`src/rtl/dpmem_arb_pkg.sv`:
```
// Shared types and constants for the dual-port memory request arbiter.
package dpmem_arb_pkg;

    typedef enum logic {
        PORT1 = 1'b0,
        PORT2 = 1'b1
    } port_e;

    // Wide enough for the largest supported requester count (16).
    localparam int TAG_IDX_W = 4;

    typedef struct packed {
        logic                 vld;
        logic [TAG_IDX_W-1:0] idx;
    } tag_t;

    // Truncated to the counter width at the point of use.
    localparam logic [63:0] CONFLICT_CNT_MAX = '1;

endpackage

```
`src/rtl/dpmem_rr_picker.sv`:
```
// Circular find-first-set over a request mask, starting at a given index.
module dpmem_rr_picker #(
    parameter  int N  = 4,
    localparam int IW = $clog2(N)
) (
    input  logic [N-1:0]  mask,
    input  logic [IW-1:0] start,
    output logic          found,
    output logic [IW-1:0] idx
);

    logic [IW-1:0] j;

    // Scan downwards so the candidate closest to start is written last and wins.
    always_comb begin
        found = 1'b0;
        idx   = '0;
        j     = '0;
        for (int k = N - 1; k >= 0; k--) begin
            j = IW'((int'(start) + k) % N);
            if (mask[j]) begin
                found = 1'b1;
                idx   = j;
            end
        end
    end

endmodule

```
`src/rtl/dpmem_req_arbiter.sv`:
```
// Round-robin arbiter sharing both ports of the dual-port memory between N_REQ
// requesters, with same-address deferral and tagged read-data return.
module dpmem_req_arbiter
    import dpmem_arb_pkg::*;
#(
    parameter  int N_REQ   = 4,
    parameter  int DATA_W  = 32,
    parameter  int DEPTH   = 256,
    parameter  int CNT_W   = 16,
    parameter  int SIM_DLY = 1,
    localparam int ADDR_W  = $clog2(DEPTH)
) (
    input  logic                       clk,
    input  logic                       rst,
    input  logic [N_REQ-1:0]           req_vld,
    input  logic [N_REQ-1:0]           req_wr,
    input  logic [N_REQ*ADDR_W-1:0]    req_addr,
    input  logic [N_REQ*DATA_W-1:0]    req_wr_data,
    output logic [N_REQ-1:0]           req_gnt,
    output logic [N_REQ-1:0]           rsp_vld,
    output logic [N_REQ*DATA_W-1:0]    rsp_data,
    output logic                       p1_rd_req,
    output logic                       p1_wr_req,
    output logic [ADDR_W-1:0]          p1_addr,
    output logic [DATA_W-1:0]          p1_wr_data,
    input  logic                       p1_rd_data_valid,
    input  logic [DATA_W-1:0]          p1_rd_data,
    output logic                       p2_rd_req,
    output logic                       p2_wr_req,
    output logic [ADDR_W-1:0]          p2_addr,
    output logic [DATA_W-1:0]          p2_wr_data,
    input  logic                       p2_rd_data_valid,
    input  logic [DATA_W-1:0]          p2_rd_data,
    output logic [CNT_W-1:0]           conflict_cnt
);

    localparam int IW = $clog2(N_REQ);
    localparam logic [CNT_W-1:0] CNT_MAX = CNT_W'(CONFLICT_CNT_MAX);

    // Flop updates are zero-delay; SIM_DLY is accepted only for drop-in compatibility.
    if (N_REQ < 2 || N_REQ > 16 || SIM_DLY < 0) begin : g_bad_param
        $error("dpmem_req_arbiter: unsupported parameter values");
    end

    logic [N_REQ-1:0][ADDR_W-1:0] addr;
    logic [N_REQ-1:0][DATA_W-1:0] wdata;
    logic [N_REQ-1:0][DATA_W-1:0] rsp_data_q;
    logic [IW-1:0]                ptr, a_idx, b_idx, b_start;
    logic                         a_found, b_found;
    logic [N_REQ-1:0]             b_mask, defer, hit1, hit2;
    tag_t [1:0]                   tag;

    assign addr     = req_addr;
    assign wdata    = req_wr_data;
    assign rsp_data = rsp_data_q;

    dpmem_rr_picker #(.N(N_REQ)) u_pick_a (
        .mask  (req_vld),
        .start (ptr),
        .found (a_found),
        .idx   (a_idx)
    );

    assign b_start = (a_idx == IW'(N_REQ - 1)) ? '0 : a_idx + IW'(1);

    // Anything sharing A's address is held back so the two ports never collide.
    always_comb begin
        b_mask = '0;
        defer  = '0;
        for (int i = 0; i < N_REQ; i++) begin
            if (req_vld[i] && IW'(i) != a_idx) begin
                if (addr[i] == addr[a_idx]) defer[i]  = 1'b1;
                else                        b_mask[i] = 1'b1;
            end
        end
    end

    dpmem_rr_picker #(.N(N_REQ)) u_pick_b (
        .mask  (b_mask),
        .start (b_start),
        .found (b_found),
        .idx   (b_idx)
    );

    always_comb begin
        req_gnt = '0;
        if (a_found) req_gnt[a_idx] = 1'b1;
        if (b_found) req_gnt[b_idx] = 1'b1;
    end

    assign p1_rd_req  = a_found & ~req_wr[a_idx];
    assign p1_wr_req  = a_found &  req_wr[a_idx];
    assign p1_addr    = a_found ? addr[a_idx]  : '0;
    assign p1_wr_data = a_found ? wdata[a_idx] : '0;

    assign p2_rd_req  = b_found & ~req_wr[b_idx];
    assign p2_wr_req  = b_found &  req_wr[b_idx];
    assign p2_addr    = b_found ? addr[b_idx]  : '0;
    assign p2_wr_data = b_found ? wdata[b_idx] : '0;

    always_comb begin
        hit1 = '0;
        hit2 = '0;
        for (int i = 0; i < N_REQ; i++) begin
            hit1[i] = p1_rd_data_valid & tag[PORT1].vld & (tag[PORT1].idx == TAG_IDX_W'(i));
            hit2[i] = p2_rd_data_valid & tag[PORT2].vld & (tag[PORT2].idx == TAG_IDX_W'(i));
        end
    end

    always_ff @(posedge clk or posedge rst) begin
        if (rst) begin
            ptr          <= '0;
            tag          <= '0;
            rsp_vld      <= '0;
            rsp_data_q   <= '0;
            conflict_cnt <= '0;
        end else begin
            if (a_found) ptr <= b_start;
            tag[PORT1] <= '{vld: p1_rd_req, idx: TAG_IDX_W'(a_idx)};
            tag[PORT2] <= '{vld: p2_rd_req, idx: TAG_IDX_W'(b_idx)};
            if (|defer && conflict_cnt != CNT_MAX) conflict_cnt <= conflict_cnt + CNT_W'(1);
            for (int i = 0; i < N_REQ; i++) begin
                rsp_vld[i] <= hit1[i] | hit2[i];
                if (hit1[i])      rsp_data_q[i] <= p1_rd_data;
                else if (hit2[i]) rsp_data_q[i] <= p2_rd_data;
            end
        end
    end

endmodule
```
`config.mk`:
```
export PLATFORM = asap7
export DESIGN_NAME = dpmem_req_arbiter
export DESIGN_NICKNAME = d
export VERILOG_FILES = /design/src/rtl/dpmem_arb_pkg.sv /design/src/rtl/dpmem_rr_picker.sv /design/src/rtl/dpmem_req_arbiter.sv
export SDC_FILE = /design/constraint.sdc
export NUM_CORES = 1
export LEC_CHECK = 0
export ABC_AREA = 1
export BUFFER_PORTS_ARGS = -buffer_cell BUFx2_ASAP7_75t_R
export CAP_MARGIN = 20
export CORE_MARGIN = 1.5
export CORE_UTILIZATION = 40
export CORNER = TC
export CTS_CLUSTER_SIZE = 16
export DETAILED_ROUTE_END_ITERATION = 10
export GPL_TIMING_DRIVEN = 0
export PLACE_DENSITY = 0.64
export SKIP_LAST_GASP = 1
export SYNTH_ARGS = -nofsm -noshare
export SYNTH_HDL_FRONTEND = slang
export SYNTH_SLANG_ARGS = --single-unit
```
`constraint.sdc`:
```
# times in ps, capacitances in fF
create_clock -name clk -period 1444 [get_ports clk]
set_input_delay 216.6 -clock clk [delete_from_list [all_inputs] [get_ports clk]]
set_output_delay 216.6 -clock clk [all_outputs]
set_load 0.5 [all_outputs]
```
### After elaboration in Yosys (flattened, before gate mapping)

Index checks and enable logic that the tools add are counted.

* bits in registers: 156
* input port bits: 236
* logic and storage cells: 161

* equal/unequal tests: 15
* reduce and logical (&&, ||, !) cells: 15
* order comparisons: 12
* $add $sub $neg: 8
* mux-type cells: 79
* bitwise gates (word level): 21

Operator list (number)
* $mux 32: 12
* $bmux 32 s2: 2
* $mux 1: 36
* $bmux 8 s2: 2
* $eq 8x8->1: 4
* $mux 8: 4
* $lt 2x3->1 const B: 10
* $bmux 1 s2: 10
* $mux 2: 9
* $add 16x1->16 const B: 1
* $ne 16x16->1 const B: 1
* $and 1x1->1: 14
* $eq 2x2->1 const B: 5
* $reduce_bool 2->1: 5
* $add 2x2->2 const B: 4
* $logic_not 4->1: 2
* $mux 4: 2
* $logic_and 1x1->1: 7
* $add 2x1->2 const B: 3
* $demux 1 s2: 2
* $eq 2x1->1 const B: 2
* $ge 2x1->1 const B: 2
* $ne 2x2->1 const A: 2
* $or 1x1->1: 4
* other kinds (4): 5

### Longest topological paths before layout

Gate-level depths: netlist of the first run.

* word-level depth: 24
* mapped depth: 27
* mapped depth without buffers: 26

### Modules after synthesis

A second synthesis of the first run with hierarchy kept.

* cell total of the unflattened synthesis: 1586
* area, all modules: 194.935 µm²

Modules (own cells, without submodules)
* dpmem_req_arbiter: cells each 1498, instances 1, area each 185.924 µm²
* dpmem_rr_picker: cells each 44, instances 2, area each 4.505 µm²

### Least setup slack after synthesis of the first run

OpenSTA, ideal clock, no wires.

* path kind: input to output
* start: input port req_vld[2]
* end: output port p2_wr_data[10]
* arrival: 723.8 ps
* setup slack: 503.6 ps
* data required time: 1227.4 ps
* stages on the path: 23
* buffers on the path: 3
* cells stage by stage: INVx1 NOR2x1 NOR2x1 NOR2x1 OAI21x1 AOI21x1 BUFx6f NOR3x1 OAI21x1 NAND2x1 XOR2x2 NOR2x1 NAND2x1 NOR2x2 OAI21x1 NAND2x2 NAND2x2 OAI21x1 BUFx3 BUFx3 AOI21x1 OAI21x1 AOI21x1

* longest elaborated chain between the ends: 20
* elaborated cells on any way between the ends: 59

RTL lines
* start, declared: line dpmem_req_arbiter.sv:15 `input logic [N_REQ-1:0] req_vld,`
* $bmux 1 s2: line dpmem_rr_picker.sv:21 `if (mask[j]) begin`
* $mux 1 (implied by the code): line dpmem_rr_picker.sv:21
* $mux 2 (4 in a row): line dpmem_rr_picker.sv:21
* $bmux 8 s2: line dpmem_req_arbiter.sv:72 `if (addr[i] == addr[a_idx]) defer[i] = 1'b1;`
* $mux 8 (implied by the code): line dpmem_req_arbiter.sv:72
* $eq 8x8->1: line dpmem_req_arbiter.sv:72
* $mux 1: line dpmem_req_arbiter.sv:72
* $mux 1: line dpmem_req_arbiter.sv:71 `if (req_vld[i] && IW'(i) != a_idx) begin`
* $bmux 1 s2: line dpmem_rr_picker.sv:21
* $mux 1 (implied by the code): line dpmem_rr_picker.sv:21
* $mux 2 (4 in a row): line dpmem_rr_picker.sv:21
* $bmux 32 s2: line dpmem_req_arbiter.sv:99 `assign p2_wr_data = b_found ? wdata[b_idx] : '0;`
* $mux 32 (implied by the code): line dpmem_req_arbiter.sv:99
* $mux 32 *: line dpmem_req_arbiter.sv:99
* end, declared: line dpmem_req_arbiter.sv:31 `output logic [DATA_W-1:0] p2_wr_data,`

Mark *: on every way between the ends. The rest lies on a longest branch, timed or not. The select of a mux whose other input is x is not followed.

### Final worst setup path of the first run

* start: input port req_vld[2]
* end: output port p2_addr[4]

* longest elaborated chain between the ends: 20
* elaborated cells on any way between the ends: 59

RTL lines
* $bmux 1 s2: line dpmem_rr_picker.sv:21
* $mux 1 (implied by the code): line dpmem_rr_picker.sv:21
* $mux 2 (4 in a row): line dpmem_rr_picker.sv:21
* $bmux 8 s2: line dpmem_req_arbiter.sv:72
* $mux 8 (implied by the code): line dpmem_req_arbiter.sv:72
* $eq 8x8->1: line dpmem_req_arbiter.sv:72
* $mux 1: line dpmem_req_arbiter.sv:72
* $mux 1: line dpmem_req_arbiter.sv:71
* $bmux 1 s2: line dpmem_rr_picker.sv:21
* $mux 1 (implied by the code): line dpmem_rr_picker.sv:21
* $mux 2 (4 in a row): line dpmem_rr_picker.sv:21
* $bmux 8 s2: line dpmem_req_arbiter.sv:98 `assign p2_addr = b_found ? addr[b_idx] : '0;`
* $mux 8 (implied by the code): line dpmem_req_arbiter.sv:98
* $mux 8 *: line dpmem_req_arbiter.sv:98
* end, declared: line dpmem_req_arbiter.sv:30 `output logic [ADDR_W-1:0] p2_addr,`

Marked as above.

==> results.ini, run 1 <==
[run_status]
outcome=complete, no violations

[die]
die-area_um2=676
coreArea_um2=521
die_h_um=26.0
rows=84
die_w_um=26.0
floorplan.initialDensity=0.406
io_pins=472

[final_layout]
final_util=0.510
area_growth_pct=25.5
antenna_cells=0
post_layout_nonfiller_instances=2580
final_cell_area_um2=266
nets=2635
final_layout_size_suffix_gt1_frac=0.314

[clock_network]
clk_pin_slew_ps=14
post_cts_resized=0
ctsHoldBuffers=0
cts_htree_levels=4
cts_inserted_buffers=17
insertion_delay_ps=82
clockBufferDepth=2
cts_root_buffer=BUFx8
cts_tree=built
cts_setup_buffers=0
numClockSinks=156

[synth]
ys_ff_latch=156
ys_types=33
yosys_warnings=1
yosysSeqAreaShare=0.280
synthCells=1752
synth_area_per_cell_um2=0.121
syn_area_um2=212

[sta]
fin_tns_setup_ps=0
maxSlewHeadroom=0.575
max_freq_mhz=931
rsz0062_at_grt=false
fin_crit_sh=0.744
max_slew.worst_pin.slew_ps=136
skew_ps=7.33
final-setup-viol-count=0
hold_viol_final=0
finalMaxSlewViolations=0
min_period_ps=1074

[placement]
place_area_um2=259
dp_hpwl_um=6120
io_buffer_count=471
numPlacedInstances=2548
routabilityCongestion=0.585

[route]
drt_iter0_drc=282
first_pass_iters=4
vias=20200
via_per_inst=7.83
ant_nets=0
drcViolationCount=0
wl_um=7570
wl_per_cell_um=2.93

[run]
cap_violations=0

[global_route]
grt_use_m2=0.272
first_global_vias=18300
grt_max_degree=58
top_usage_layer=M2
grt_pass1_wl_um=11000
use_m3=0.262
m4_usage=0.0569
gr-usage-all-layers=0.131
grt-ovfl-total=0

[hold_path]
hold_class=flop to flop

[critical_path]
end_kind=output port
ff2ff_setup_slack_ps=761
crit_path_start_kind=primary input
worstPathRequired_ps=1227
crit_type=primary input to output port
crit_arrival_ps=857
crit_path_max_fanout=10
cp_slowest_cell=AOI21x1
crit_path_max_incr_delay_ps=53

==> registers in the layout (all words and copies together), names as in the netlist <==
register	cells
rsp_data	128
conflict_cnt	16
tag	6
rsp_vld	4
ptr	2
==> placed cells by master (no fill, tap or decap), drive strengths merged, types with 43 or more instances in the layout <==
cell and instances:
AO22 177, BUF 635, NOR2 72, TIEHI 156
OR3 115, AO21 120, DFFASRHQN 156, OAI21 142
NAND3 43, INV 311, AOI21 176, NAND2 87
AND3 73
==> path summary, 6_finish.rpt <==
check,startpoint,endpoint,cells after the start
setup / recovery,req_vld[2],p2_addr[4],25
hold / removal,conflict_cnt[15],conflict_cnt[15],2
setup reg to reg,ptr[0],tag[9],22
hold reg to reg,conflict_cnt[15],conflict_cnt[15],2
max in group asynchronous,rst,rsp_data[30],3
min in group asynchronous,rst,rsp_data[5],2
==> worst max-delay path, delay by kind of cell <==
kind            cells  cell delay [ps]
compound gates      7              185
xor+xnor            1               38
buf+inv             5              134
simple gates       12              264
==> cell usage after synthesis <==
library cell | instances | area share
INVx2 | 4 | 0.0011
TIEHIx1 | 1 | 0.00021
NOR2x2 | 1 | 0.00069
AOI211x1 | 1 | 0.00083
AO221x1 | 17 | 0.012
NAND3x1 | 43 | 0.033
NAND2x1 | 80 | 0.033
AND2x2 | 20 | 0.0083
AO32x1 | 1 | 0.00055
NOR3x1 | 16 | 0.012
NAND2x2 | 7 | 0.0048
AO21x1 | 120 | 0.050
OA21x2 | 33 | 0.016
XOR2x2 | 30 | 0.023
BUFx2 | 97 | 0.033
BUFx6f | 8 | 0.0055
INVx1 | 297 | 0.061
BUFx4f | 8 | 0.0044
AND2x4 | 2 | 0.0014
OR4x1 | 1 | 0.00048
OA211x2 | 12 | 0.0066
AO22x1 | 177 | 0.11
AND5x1 | 1 | 0.00055
AOI22x1 | 8 | 0.0055
AND3x1 | 73 | 0.030
DFFASRHQNx1 | 156 | 0.28
BUFx3 | 28 | 0.012
AND4x1 | 5 | 0.0024
NOR2x1 | 71 | 0.029
OR3x1 | 115 | 0.048
OAI21x1 | 142 | 0.078
AOI21x1 | 176 | 0.097
XNOR2x2 | 1 | 0.00076
==> routing by layer <==
| metal | part of all wire | wire (um) |
|---|---|---|
| M2 | 0.32 | 2460 |
| M3 | 0.47 | 3560 |
| M4 | 0.14 | 1050 |
| M5 | 0.066 | 502 |
| M6 | 0 | 0 |
| M7 | 0 | 0 |
==> layout make-up <==
| class | count | area [um2] |
|---|---|---|
| repair buffers | 473 | 35.2 |
| plain buffers | 141 | 11.6 |
| tie cells | 156 | 6.82 |
| clock buffers | 21 | 5.80 |
| fillers | 2877 | 255 |
| multi-input cells | 1153 | 128 |
| well taps | 168 | 4.90 |
| flip-flops and latches | 156 | 59.1 |
| inverters | 301 | 13.3 |
| clock inverters | 11 | 1.25 |
==> stage by stage <==
step	hold WS, ps	setup WS, ps
after global placement	70.5	383
after CTS	70.2	379
final	69.9	370
after global routing	72.3	352
after floorplan	68.7	504
after detailed placement	70.6	381
==> cells by family (layout without fill, tap and decap cells) <==
| family | Yosys count | in the layout | synth area share |
|---|---|---|---|
| other | 1 | 156 | 0.000207 |
| AOI/OAI and AO/OA | 687 | 687 | 0.376 |
| DFF | 156 | 156 | 0.280 |
| buffers and inverters | 442 | 947 | 0.117 |
| and+or+nand+nor | 435 | 435 | 0.204 |
| xor gates and xnor gates | 31 | 31 | 0.0235 |
Power of run 1 is left out: the tool's default activity adds up to more than one toggle a clock period on the data nets, which glitch-free logic cannot reach.
==> run 2: changes to the inputs <==
--- a/config.mk
+++ b/config.mk
@@ -14,7 +14,7 @@
 export CTS_CLUSTER_SIZE = 16
 export DETAILED_ROUTE_END_ITERATION = 10
 export GPL_TIMING_DRIVEN = 0
-export PLACE_DENSITY = 0.64
+export PLACE_DENSITY = 0.66
 export SKIP_LAST_GASP = 1
 export SYNTH_ARGS = -nofsm -noshare
 export SYNTH_HDL_FRONTEND = slang
==> constraint.sdc (replaced) <==
# times in ps, capacitances in fF
create_clock -name clk -period 870 [get_ports clk]
set_input_delay 130.5 -clock clk [delete_from_list [all_inputs] [get_ports clk]]
set_output_delay 130.5 -clock clk [all_outputs]
set_load 0.5 [all_outputs]
==> results.ini, run 2 (synthesis results as in run 1) <==
[critical_path]
crit_type=flop to output port
crit_path_max_incr_delay_ps=72
crit_path_start_kind=flop
worstPathRequired_ps=740
crit_path_max_fanout=10
cp_slowest_cell=DFFASRHQNx1
cp_top_family=simple AND/OR/NAND/NOR gates
path_cells=BUFx6f -> XOR2x2 -> NOR2x2 -> NOR2x1 -> OAI21x1 -> NAND2x2 -> BUFx6f -> AOI21x1 -> OAI21x1 -> NAND2x1 -> XOR2x2 -> NOR2x1 -> NAND2x1 -> NOR2x2 -> OAI21x1 -> NAND2x2 -> NAND2x2 -> OAI21x1 -> BUFx6f -> BUFx12f -> AND3x1 -> OAI21x1 -> AOI21x1 -> BUFx2
crit_arrival_ps=739
crit_buf_inv=5
end_kind=output port
crit_path_frequent_cell=OAI21x1

[final_layout]
mostFrequentLayoutCells=BUFx2, INVx1, AO22x1
nets=2704
final_common_cell=BUFx2
antenna_cells=0
largest_reg_flops=128
final_util=0.533
final_cell_area_um2=277
area_growth_pct=31.1
final_layout_size_suffix_gt1_frac=0.339

[sta]
setup_slack_ps=0.0637
min_period_ps=870
fin_crit_sh=1.00
maxSlewHeadroom=0.542
finalMaxSlewViolations=0
rsz0062_at_grt=true
skew_ps=7.64
final-setup-viol-count=0
hold_viol_final=0
max_slew.worst_pin.slew_ps=147
max_freq_mhz=1150

[clock_network]
cts_root_buffer=BUFx8
cts_inserted_buffers=17
clockBufferDepth=2
cts_htree_levels=4
clk_pin_slew_ps=15
numClockSinks=156
cts_tree=built
ctsHoldBuffers=0
insertion_delay_ps=83

[die]
rows=84
die_h_um=26.0
floorplan.initialDensity=0.406
die-area_um2=676
die_w_um=26.0
coreArea_um2=521
io_pins=472

[route]
wl_um=7690
ant_nets=0
drcViolationCount=0
drt-m2-wl_um=2430
via_per_inst=7.79
wl_per_cell_um=2.90
route.m3.wl_um=3620
first_pass_iters=4
drt_iter0_drc=317
vias=20600
wl_m4_um=1120

[global_route]
first_global_vias=18600
grt_use_m2=0.273
use_m3=0.261
grt_max_degree=56
grt-ovfl-total=0
grt_pass1_wl_um=11100
gr-usage-all-layers=0.132
top_usage_layer=M2
m4_usage=0.0574

[placement]
place_area_um2=259
io_buffer_count=471
dpl_worst_slack_ps=-23.8
dp_hpwl_um=6100
routabilityCongestion=0.585

[run_status]
outcome=complete, no violations

[hold_path]
hold_class=primary input to async pin

[run]
cap_violations=0

[run 2: cell count changes in the layout (fill, tap and decap cells not counted), sizes merged]
cell,change
BUF,+66
CKINVDC,+3
INV,-1
[run 2: worst paths after layout]
check                      slack [ps]     startpoint             end  depth (start not counted)
setup / recovery                 0.06         ptr[0]  p2_wr_data[14]                         24
hold / removal                     65            rst    rsp_data[69]                          2
setup reg to reg                  205         ptr[0]          tag[9]                         24
hold reg to reg                    70  rsp_data[117]   rsp_data[117]                          2
max in group asynchronous         633            rst    rsp_data[59]                          4
min in group clk                   70  rsp_data[117]   rsp_data[117]                          2
[run 2: layout make-up]
class / count / area [um2]
clock inverters: 13 / 2.38
inverters: 301 / 13.4
plain buffers: 141 / 14.0
clock buffers: 18 / 5.51
fillers: 2851 / 243
multi-input cells: 1153 / 128
repair buffers: 542 / 42.9
tie cells: 156 / 6.82
well taps: 168 / 4.90
flip-flops and latches: 156 / 59.1
[run 2: stage by stage]
stage	hold slack (ps)	instances	TNS, ps
6_report	65.1	2648	0
3_5_place_dp	70.1	2548	-598
2_1_floorplan	68.7	1907	0
3_3_place_gp	70.6	2546	-403
5_1_grt	64.8	2648	-749
4_1_cts	68.9	2618	0
[run 2: per-layer routing]
layer / part of all wire / vias to the layer above
M6: 0 / 0
M1: - / 7280
M4: 0.15 / 401
M5: 0.068 / 4
M7: 0 / -
M2: 0.32 / 11000
M3: 0.47 / 1916
[run 2: timing repair]
item                                    CTS  global route
cloned                                    4             4
pin swaps                                33            39
endpoints found under the setup margin   46            45
setup buffers                            35            26
gates resized for setup                  52            65
[run 2: worst reg2reg max path, stage by stage (launching register included)]
cell and delay (ps):
DFFASRHQNx1 72, BUFx6f 30, XOR2x2 42, NOR2x2 19
NOR2x1 16, OAI21x1 15, NAND2x2 31, BUFx6f 33
AOI21x1 17, OAI21x1 37, NAND2x1 23, XOR2x2 38
NOR2x1 14, NAND2x1 21, NOR2x2 19, OAI21x1 27
NAND2x2 17, NAND2x2 19, OAI21x1 27, BUFx6f 33
BUFx12f 22, NAND3x2 11, AOI21x1 17, NOR3x1 21
BUFx3 22
Power of run 2 is left out for the same reason.
==> run 3: changes to the inputs <==
--- a/config.mk
+++ b/config.mk
@@ -11,10 +11,12 @@
 export CORE_MARGIN = 1.5
 export CORE_UTILIZATION = 40
 export CORNER = TC
+export CTS_BUF_LIST = BUFx2_ASAP7_75t_R BUFx4_ASAP7_75t_R BUFx8_ASAP7_75t_R
 export CTS_CLUSTER_SIZE = 16
 export DETAILED_ROUTE_END_ITERATION = 10
 export GPL_TIMING_DRIVEN = 0
 export PLACE_DENSITY = 0.66
+export REMOVE_ABC_BUFFERS = 1
 export SKIP_LAST_GASP = 1
 export SYNTH_ARGS = -nofsm -noshare
 export SYNTH_HDL_FRONTEND = slang
==> results.ini, run 3 (synthesis results as in run 1) <==
[hold_path]
min_path_cells=2
hold_start=rsp_data[47]
whs_endpoint=rsp_data[47]
hold_class=flop to flop

[route]
wl_per_cell_um=2.86
first_pass_iters=4
drcViolationCount=0
drt_iter0_drc=327
ant_nets=0
via_per_inst=7.78
vias=20700
wl_um=7610

[final_layout]
area_growth_pct=34.7
largest_reg_flops=128
nets=2715
antenna_cells=0
mostFrequentLayoutCells=BUFx2, INVx1, AO22x1
final_common_cell=BUFx2
final_layout_size_suffix_gt1_frac=0.343
post_layout_nonfiller_instances=2658

[clock_network]
cts_htree_levels=4
insertion_delay_ps=66
cts_inserted_buffers=17
cts_tree=built
clk_pin_slew_ps=19
cts_root_buffer=BUFx8
numClockSinks=156
clockBufferDepth=2

[sta]
fin_crit_sh=1.02
skew_ps=4.94
max_freq_mhz=1120
max_slew.worst_pin.slew_ps=308
final-setup-viol-count=35
setup_slack_ps=-20.0
hold_viol_final=0
maxSlewHeadroom=0.0362
min_period_ps=890
finalMaxSlewViolations=0
rsz0062_at_grt=true

[die]
io_pins=472
die-area_um2=676
die_h_um=26.0
floorplan.initialDensity=0.406
die_w_um=26.0
rows=84
coreArea_um2=521

[critical_path]
rr_startpoint=ptr[0]
ff2ff_setup_slack_ps=184
crit_path_max_incr_delay_ps=68
crit_type=flop to output port
timing.rr.end=tag[9]
cp_slowest_cell=DFFASRHQNx1
crit_path_start_kind=flop
crit_arrival_ps=759
r2r_cells=30
crit_path_frequent_cell=BUFx12f
worstPathRequired_ps=740
crit_path_max_fanout=8
end_kind=output port

[placement]
io_buffer_count=471
dp_hpwl_um=5440
routabilityCongestion=0.611
numPlacedInstances=2468

[global_route]
grt_max_degree=55
gr-usage-all-layers=0.130
grt-ovfl-total=0
first_global_vias=18600
grt_pass1_wl_um=11000

[run_status]
outcome=finished, violations left
violations=negative setup slack

[run]
cap_violations=0

run 3: cell types whose count changed in the layout (fill, tap and decap cells not counted), sizes merged:
cell / change
BUF: +8
INV: +3
NAND2: +2
CKINVDC: -4
NOR2: +1
run 3: worst max-delay path by stage:
| stage | startpoint | to | slack (ps) | depth (start not counted) |
|---|---|---|---|---|
| after floorplan | ptr[0] | p2_addr[0] | -687 | 21 |
| after global placement | req_vld[2] | p2_addr[1] | -1018 | 23 |
| after CTS | ptr[0] | p2_wr_data[20] | -10 | 32 |
| after detailed placement | req_vld[2] | p2_rd_req | -429 | 23 |
| final | ptr[0] | p2_wr_data[30] | -20 | 31 |
| after global routing | ptr[0] | p2_wr_data[30] | -44 | 33 |
run 3: what timing repair did:
| item | in CTS | in global routing |
|---|---|---|
| resized for setup | 92 | 60 |
| setup endpoints to repair | 93 | 46 |
| hold buffers | 0 | 0 |
| cloned | 11 | 5 |
| pin swaps | 92 | 65 |
| setup buffers | 124 | 22 |
run 3: area by class of cell:
cell class	count	area [um2]
Inverter	301	13.8
Multi-Input combinational cell	1156	129
Timing Repair inverter	1	0.117
Sequential cell	156	59.1
Fill cell	2657	235
Tie cell	156	6.82
Timing Repair Buffer	690	67.2
Tap cell	168	4.90
Clock buffer	19	3.12
Clock inverter	11	0.889
run 3: layer usage:
layer  wire [um]  track usage
M3          3510        0.256
M2          2420        0.274
M7             0            0
M5           297       0.0315
M4          1380       0.0775
M6             1            0
run 3: worst max-delay path: cells and delay by family, from the launching register on:
| family | cells | cell delay (ps) |
|---|---|---|
| AOI/OAI and AO/OA | 7 | 135 |
| buffers and inverters | 12 | 254 |
| and+or+nand+nor | 12 | 221 |
| DFF | 1 | 68 |
run 3: per-stage QoR:
stage	area [um2]	hold slack, ps	setup WS (ps)	setup TNS (ps)	util
2_1_floorplan	207	68.7	-687	-28848	-
3_3_place_gp	246	70.5	-1018	-70783	0.473
3_5_place_dp	259	70.3	-429	-18705	0.497
4_1_cts	279	70.2	-10.3	-76.7	0.537
5_1_grt	285	72.1	-44.0	-1282	0.548
6_report	285	70.3	-20.0	-300	0.548
Power of run 3 is left out for the same reason.
